$ cat src/rtl/rgbw_stream_conv.sv
// ---------------------------------------------------------------------------
// rgbw_stream_conv
//   Converts a {G,R,B} pixel stream into {G,R,B,W} through a 3-stage pipeline:
//     stage 1 : register the input beat and its conversion mode
//     stage 2 : W = min(R,G,B)
//     stage 3 : apply the mode and drive the out_* registers
//   Stream-reset markers travel through the same pipeline in order and leave
//   as out_stream_reset=1 with out_word=0. Each stage moves only when the
//   output register is empty or being drained. This single advance signal is
//   also in_ready.
//
//   Modes: 0 pass (W=0), 1 extract (RGB-min, W=min), 2 boost (RGB, W=min),
//          3 scaled (RGB-min, W=sat((min*WSCALE)>>8)).
//
//   Configuration macro: RGBW_CONV_PIXCOUNT_EN
//     defined   : pix_count counts data beats emitted since the last marker
//     undefined : pix_count is tied to 0 and no counter is built
//
// Parameters
//   CW      bits per colour component
//   WSCALE  white gain for mode 3, Q8 (256 = 1.0)
// Ports
//   clk               pipeline clock (96 MHz PLL clock in the system)
//   rst               synchronous active-high reset
//   in_valid/in_ready input handshake
//   in_word           {G,R,B}, G in the MSBs
//   in_stream_reset   beat is a stream-reset marker (in_word ignored)
//   mode              conversion mode, bound to the beat when it is accepted
//   out_valid/out_ready output handshake
//   out_word          {G,R,B,W}, G in the MSBs
//   out_stream_reset  output beat is a marker
//   pix_count         data beats emitted since the last marker (saturating)
// ---------------------------------------------------------------------------
module rgbw_stream_conv #(
    parameter int CW     = 8,
    parameter int WSCALE = 256
) (
    input  logic            clk,
    input  logic            rst,
    input  logic            in_valid,
    output logic            in_ready,
    input  logic [3*CW-1:0] in_word,
    input  logic            in_stream_reset,
    input  logic [1:0]      mode,
    output logic            out_valid,
    input  logic            out_ready,
    output logic [4*CW-1:0] out_word,
    output logic            out_stream_reset,
    output logic [15:0]     pix_count
);

    typedef enum logic [1:0] {
        MODE_PASS    = 2'd0,
        MODE_EXTRACT = 2'd1,
        MODE_BOOST   = 2'd2,
        MODE_SCALED  = 2'd3
    } mode_e;

    localparam int PW = CW + 32;
    localparam logic [PW-1:0] CMAX = {{32{1'b0}}, {CW{1'b1}}};

    logic advance;

    // stage 1
    logic          s1_valid, s1_marker;
    logic [CW-1:0] s1_g, s1_r, s1_b;
    mode_e         s1_mode;

    // stage 2
    logic          s2_valid, s2_marker;
    logic [CW-1:0] s2_g, s2_r, s2_b, s2_min;
    mode_e         s2_mode;

    // combinational helpers
    logic [CW-1:0]   min_rgb;
    logic [PW-1:0]   scale_prod;
    logic [PW-1:0]   scale_shr;
    logic [CW-1:0]   w_scaled;
    logic [4*CW-1:0] out_word_next;

    // The whole pipeline moves as one unit. It advances whenever the output
    // register is empty or is being drained this cycle.
    assign advance  = !out_valid || out_ready;
    assign in_ready = advance;

    always_comb begin
        min_rgb = s1_g;
        if (s1_r < min_rgb) min_rgb = s1_r;
        if (s1_b < min_rgb) min_rgb = s1_b;
    end

    // Scale the white level in a wide product so that large WSCALE values
    // cannot wrap before the saturation compare.
    assign scale_prod = PW'(s2_min) * PW'(WSCALE);
    assign scale_shr  = scale_prod >> 8;
    assign w_scaled   = (scale_shr > CMAX) ? {CW{1'b1}} : scale_shr[CW-1:0];

    always_comb begin
        // NOTE: every always_comb output gets a default first so no path can infer a latch.
        out_word_next = '0;
        if (s2_valid && !s2_marker) begin
            unique case (s2_mode)
                MODE_PASS:    out_word_next = {s2_g, s2_r, s2_b, {CW{1'b0}}};
                MODE_EXTRACT: out_word_next = {s2_g - s2_min, s2_r - s2_min,
                                               s2_b - s2_min, s2_min};
                MODE_BOOST:   out_word_next = {s2_g, s2_r, s2_b, s2_min};
                MODE_SCALED:  out_word_next = {s2_g - s2_min, s2_r - s2_min,
                                               s2_b - s2_min, w_scaled};
                default:      out_word_next = '0;
            endcase
        end
    end

    // Control path: valids and visible outputs are reset. A reset drops
    // every in-flight beat, and in_valid is ignored while rst is high.
    always_ff @(posedge clk) begin
        // NOTE: sequential state is assigned with <= so all stages see pre-edge values.
        if (rst) begin
            s1_valid         <= 1'b0;
            s2_valid         <= 1'b0;
            out_valid        <= 1'b0;
            out_word         <= '0;
            out_stream_reset <= 1'b0;
        end else if (advance) begin
            s1_valid         <= in_valid;
            s2_valid         <= s1_valid;
            out_valid        <= s2_valid;
            out_word         <= out_word_next;
            out_stream_reset <= s2_valid && s2_marker;
        end
    end

    // Data path: qualified by the stage valids, so it needs no reset.
    always_ff @(posedge clk) begin
        // NOTE: payload registers are left unreset on purpose; only the valid bits need a known state.
        if (advance) begin
            s1_marker <= in_stream_reset;
            s1_g      <= in_word[3*CW-1:2*CW];
            s1_r      <= in_word[2*CW-1:CW];
            s1_b      <= in_word[CW-1:0];
            s1_mode   <= mode_e'(mode);
            s2_marker <= s1_marker;
            s2_g      <= s1_g;
            s2_r      <= s1_r;
            s2_b      <= s1_b;
            s2_min    <= min_rgb;
            s2_mode   <= s1_mode;
        end
    end

`ifdef RGBW_CONV_PIXCOUNT_EN
    // A marker and a data beat never share a handshake. The marker clears
    // the count, and each data beat adds one up to 16'hFFFF.
    always_ff @(posedge clk) begin
        if (rst) begin
            pix_count <= '0;
        end else if (out_valid && out_ready) begin
            if (out_stream_reset)
                pix_count <= '0;
            else if (pix_count != 16'hFFFF)
                pix_count <= pix_count + 16'd1;
        end
    end
`else
    assign pix_count = '0;
`endif

endmodule

$ cat config.mk
export PLATFORM = ihp-sg13g2
export DESIGN_NAME = rgbw_stream_conv
export DESIGN_NICKNAME = d
export VERILOG_FILES = /design/src/rtl/rgbw_stream_conv.sv
export SDC_FILE = /design/constraint.sdc
export NUM_CORES = 1
export LEC_CHECK = 0
export ABC_CLOCK_PERIOD_IN_PS = 4600
export BUFFER_PORTS_ARGS = -buffer_cell sg13g2_buf_2
export CAP_MARGIN = 15
export CORE_MARGIN = 25
export CORE_UTILIZATION = 45
export CTS_BUF_LIST = sg13g2_buf_4 sg13g2_buf_8
export CTS_CLUSTER_SIZE = 8
export DETAILED_ROUTE_END_ITERATION = 16
export PLACE_DENSITY = 0.66
export SYNTH_ARGS = -nofsm -noshare
export SYNTH_HDL_FRONTEND = slang
export SYNTH_SLANG_ARGS = --single-unit
$ cat constraint.sdc
create_clock -name clk -period 4.6 [get_ports clk]
set_input_delay 1.15 -clock clk [delete_from_list [all_inputs] [get_ports clk]]
set_output_delay 1.15 -clock clk [all_outputs]
set_load 0.02 [all_outputs]
==> impl_metrics.tcl <==
set metrics [dict create \
    cp.arrival_ns 1.67 \
    hold_viol_final 0 \
    crit_chain "buf_2 -> nor2b_1 -> inv_1 -> buf_2" \
    status "complete, but fails checks" \
    cts_tree "done" \
    syn_avg_cell_area_um2 16.4 \
    p_int_mw 1.66 \
    endpoint_kind "output port" \
    wire_per_inst_um 23.7 \
    ys_top_cells_by_area "dfrbpq_1, mux2_1, o21ai_1, nand2_1, xnor2_1" \
    ys_types 38 \
    fillers 1276 \
    final_cell_mix "dfrbpq_1, tiehi, buf_2, nand2_1, o21ai_1" \
    synth_xor_area_share_pct 5.62 \
    synth_top_area_share_pct 47.7 \
    clkPwrFrac_pct 23.5 \
    routabilityCongestion 0.511 \
    rsz0062_at_grt "false" \
    tapCellCount 0 \
    grt_max_degree 17 \
    p_seq_share_pct 58.6 \
    finalSetupViolations 0 \
    final.setup_skew_ns 0.00488 \
    slew_headroom_pct 81.0 \
    timing.fmax_mhz 355 \
    dieHeight_um 200 \
    worst_slew_pin_slew_ns 0.476 \
    fp-row-count 39 \
    first_pass_iters 4 \
    ctsHoldBuffers 0 \
    synth_comb_area_leader "simple AND/OR/NAND/NOR gates" \
    io_buffers 65 \
    critical_path.max_stage_delay_ns 0.21 \
    route.detailed.drc 0 \
    placed_area_um2 11200 \
    vias 4371 \
    fp.dieArea_um2 39800 \
    path_common_cell "buf_2" \
    fp.coreArea_um2 21900 \
    cp_data_required_time_ns 3.45 \
    numCtsBuffers 17 \
    root_buffer "buf_8" \
    area_delta_synth_final_pct 15.5 \
    switching_power_mw 0.467 \
    overflow 0 \
    fin_crit_ns 2.82 \
    final_util_pct 53.0 \
    cp_max_fo 7 \
    synthMuxAreaShare_pct 7.84 \
    cts_resized 0 \
    drv_slew 0 \
    ys_seq_area_share_pct 47.7 \
    p_leak_nw 693 \
    viasPerCell 5.50 \
    drt_iter0_markers 201 \
    start_util_pct 45.9 \
    critPathLaunchType "input port" \
    cap_violations 0 \
    final_area_um2 11600 \
    clk_latency_ns 0.23 \
    yosys.area.top_type "dfrbpq_1" \
    antenna_found_initial 0 \
    power_density_nw_per_um2 183 \
    fanout_violations 1 \
    yosys.area_share.simple_pct 19.3 \
    ant_nets 0 \
    period_share_pct 61.3 \
    grt_use_total_pct 6.52 \
    yosysWarnings 1 \
    violations "max-fanout violations" \
    fin_nets 814 \
    synth_compound_area_share_pct 12.4 \
    ys_seq_elements 98 \
    cts_buffer_depth 2 \
    drive_above_1_share_pct 12.1 \
    finalWirelength_um 18900 \
    grt_pass1_vias 4526 \
    synth_ff_type "dfrbpq_1" \
    tns_ns 0 \
    clk_pin_slew_worst_paths_ns 0.03 \
    clock-sinks 98 \
    syn_inst 613 \
    dpl.hpwl_um 15200 \
    comb_power_share_pct 17.9 \
    syn_area_um2 10100 \
    post-cts-setup-buffers 0 \
    die_x_um 200 \
    htree_levels 4 \
    critical_path_class "in2out" \
    grt_pass1_wl_um 29600 \
    critPathSlowestCell "inv_1" \
    ir_drop_v 0.00322 \
    io_pins 82 \
    swShare_pct 22.0 \
    hp-class "reg2reg" \
    diodes 0 \
]
[Yosys cell counts (8+ instances only)]
master and count:
xor2_1 11, buf_1 45, a22oi_1 28, nor2b_1 31, mux2_1 38, inv_1 21, a21oi_1 23, nand2_1 64
nor2_1 47, dfrbpq_1 98, nor4_1 8, xnor2_1 28, o21ai_1 52, nand2b_1 30, a221oi_1 12, buf_4 12
[cell type report]
cell class                      instances  area (um^2)  area share (%)
Timing Repair Buffer                  102          858            7.38
Clock inverter                         14         76.2           0.655
Multi-Input combinational cell        428         4550            39.1
Tie cell                              114          827            7.11
Sequential cell                        98         4800            41.3
Clock buffer                           17          401            3.45
Inverter                               22          122            1.04
[registers in the layout (all words and copies together), names as in the netlist]
signal	count
out_stream_reset	1
out_valid	1
out_word	32
s1_b	8
s1_g	8
s1_marker	1
s1_mode	2
s1_r	8
s1_valid	1
s2_b	8
s2_g	8
s2_marker	1
s2_min	8
s2_mode	2
s2_r	8
s2_valid	1
[layer usage]
layer / part of all wire, % / track usage (%) / wire [um]
Metal2: 51 / 15.5 / 9700
Metal3: 46 / 10.9 / 8680
Metal4: 2.5 / 0.157 / 467
Metal5: 0.10 / 0 / 19
[per-stage QoR]
stage / hold WS, ns / cells / total power, mW / setup slack [ns]
after global routing: 0.305 / 795 / 2.23 / 1.70
final: 0.279 / 795 / 2.13 / 1.78
after global placement: 0.273 / 764 / 1.62 / 1.79
after floorplan: 0.262 / 725 / 1.56 / 1.73
after CTS: 0.284 / 795 / 2.14 / 1.75
after detailed placement: 0.278 / 764 / 1.63 / 1.75
[power by group through the flow]
| stage | clock [mW] | combinational, mW | sequential [mW] |
|---|---|---|---|
| CTS | 0.516 | 0.377 | 1.25 |
| finish | 0.500 | 0.380 | 1.25 |
| global route | 0.550 | 0.422 | 1.25 |
| global placement | 0 | 0.363 | 1.26 |
| floorplan | 0 | 0.330 | 1.24 |
| detailed placement | 0 | 0.374 | 1.26 |
[worst max-delay path, delay by kind of cell]
family | cells | cell delay, ns
buffers and inverters | 3 | 0.43
and+or+nand+nor | 1 | 0.10
[final timing paths]
kind                   startpoint                    to  slack (ns)  depth (start not counted)
min          s1_mode[0]$_DFFE_PP_  s2_mode[0]$_DFFE_PP_        0.28                          2
min reg2reg  s1_mode[0]$_DFFE_PP_  s2_mode[0]$_DFFE_PP_        0.28                          2
max                     out_ready              in_ready        1.78                          4
max reg2reg     s1_g[1]$_DFFE_PP_   s2_min[2]$_DFFE_PP_        2.49                          9
[cells by family after synthesis]
| logic type | count (synthesis) |
|---|---|
| and+or+nand+nor | 224 |
| AOI/OAI and AO/OA | 122 |
| DFF | 98 |
| buffers and inverters | 85 |
| muxes | 43 |
| xor gates and xnor gates | 39 |
| other | 2 |
Note: power is estimated with default switching activity, not from simulation.
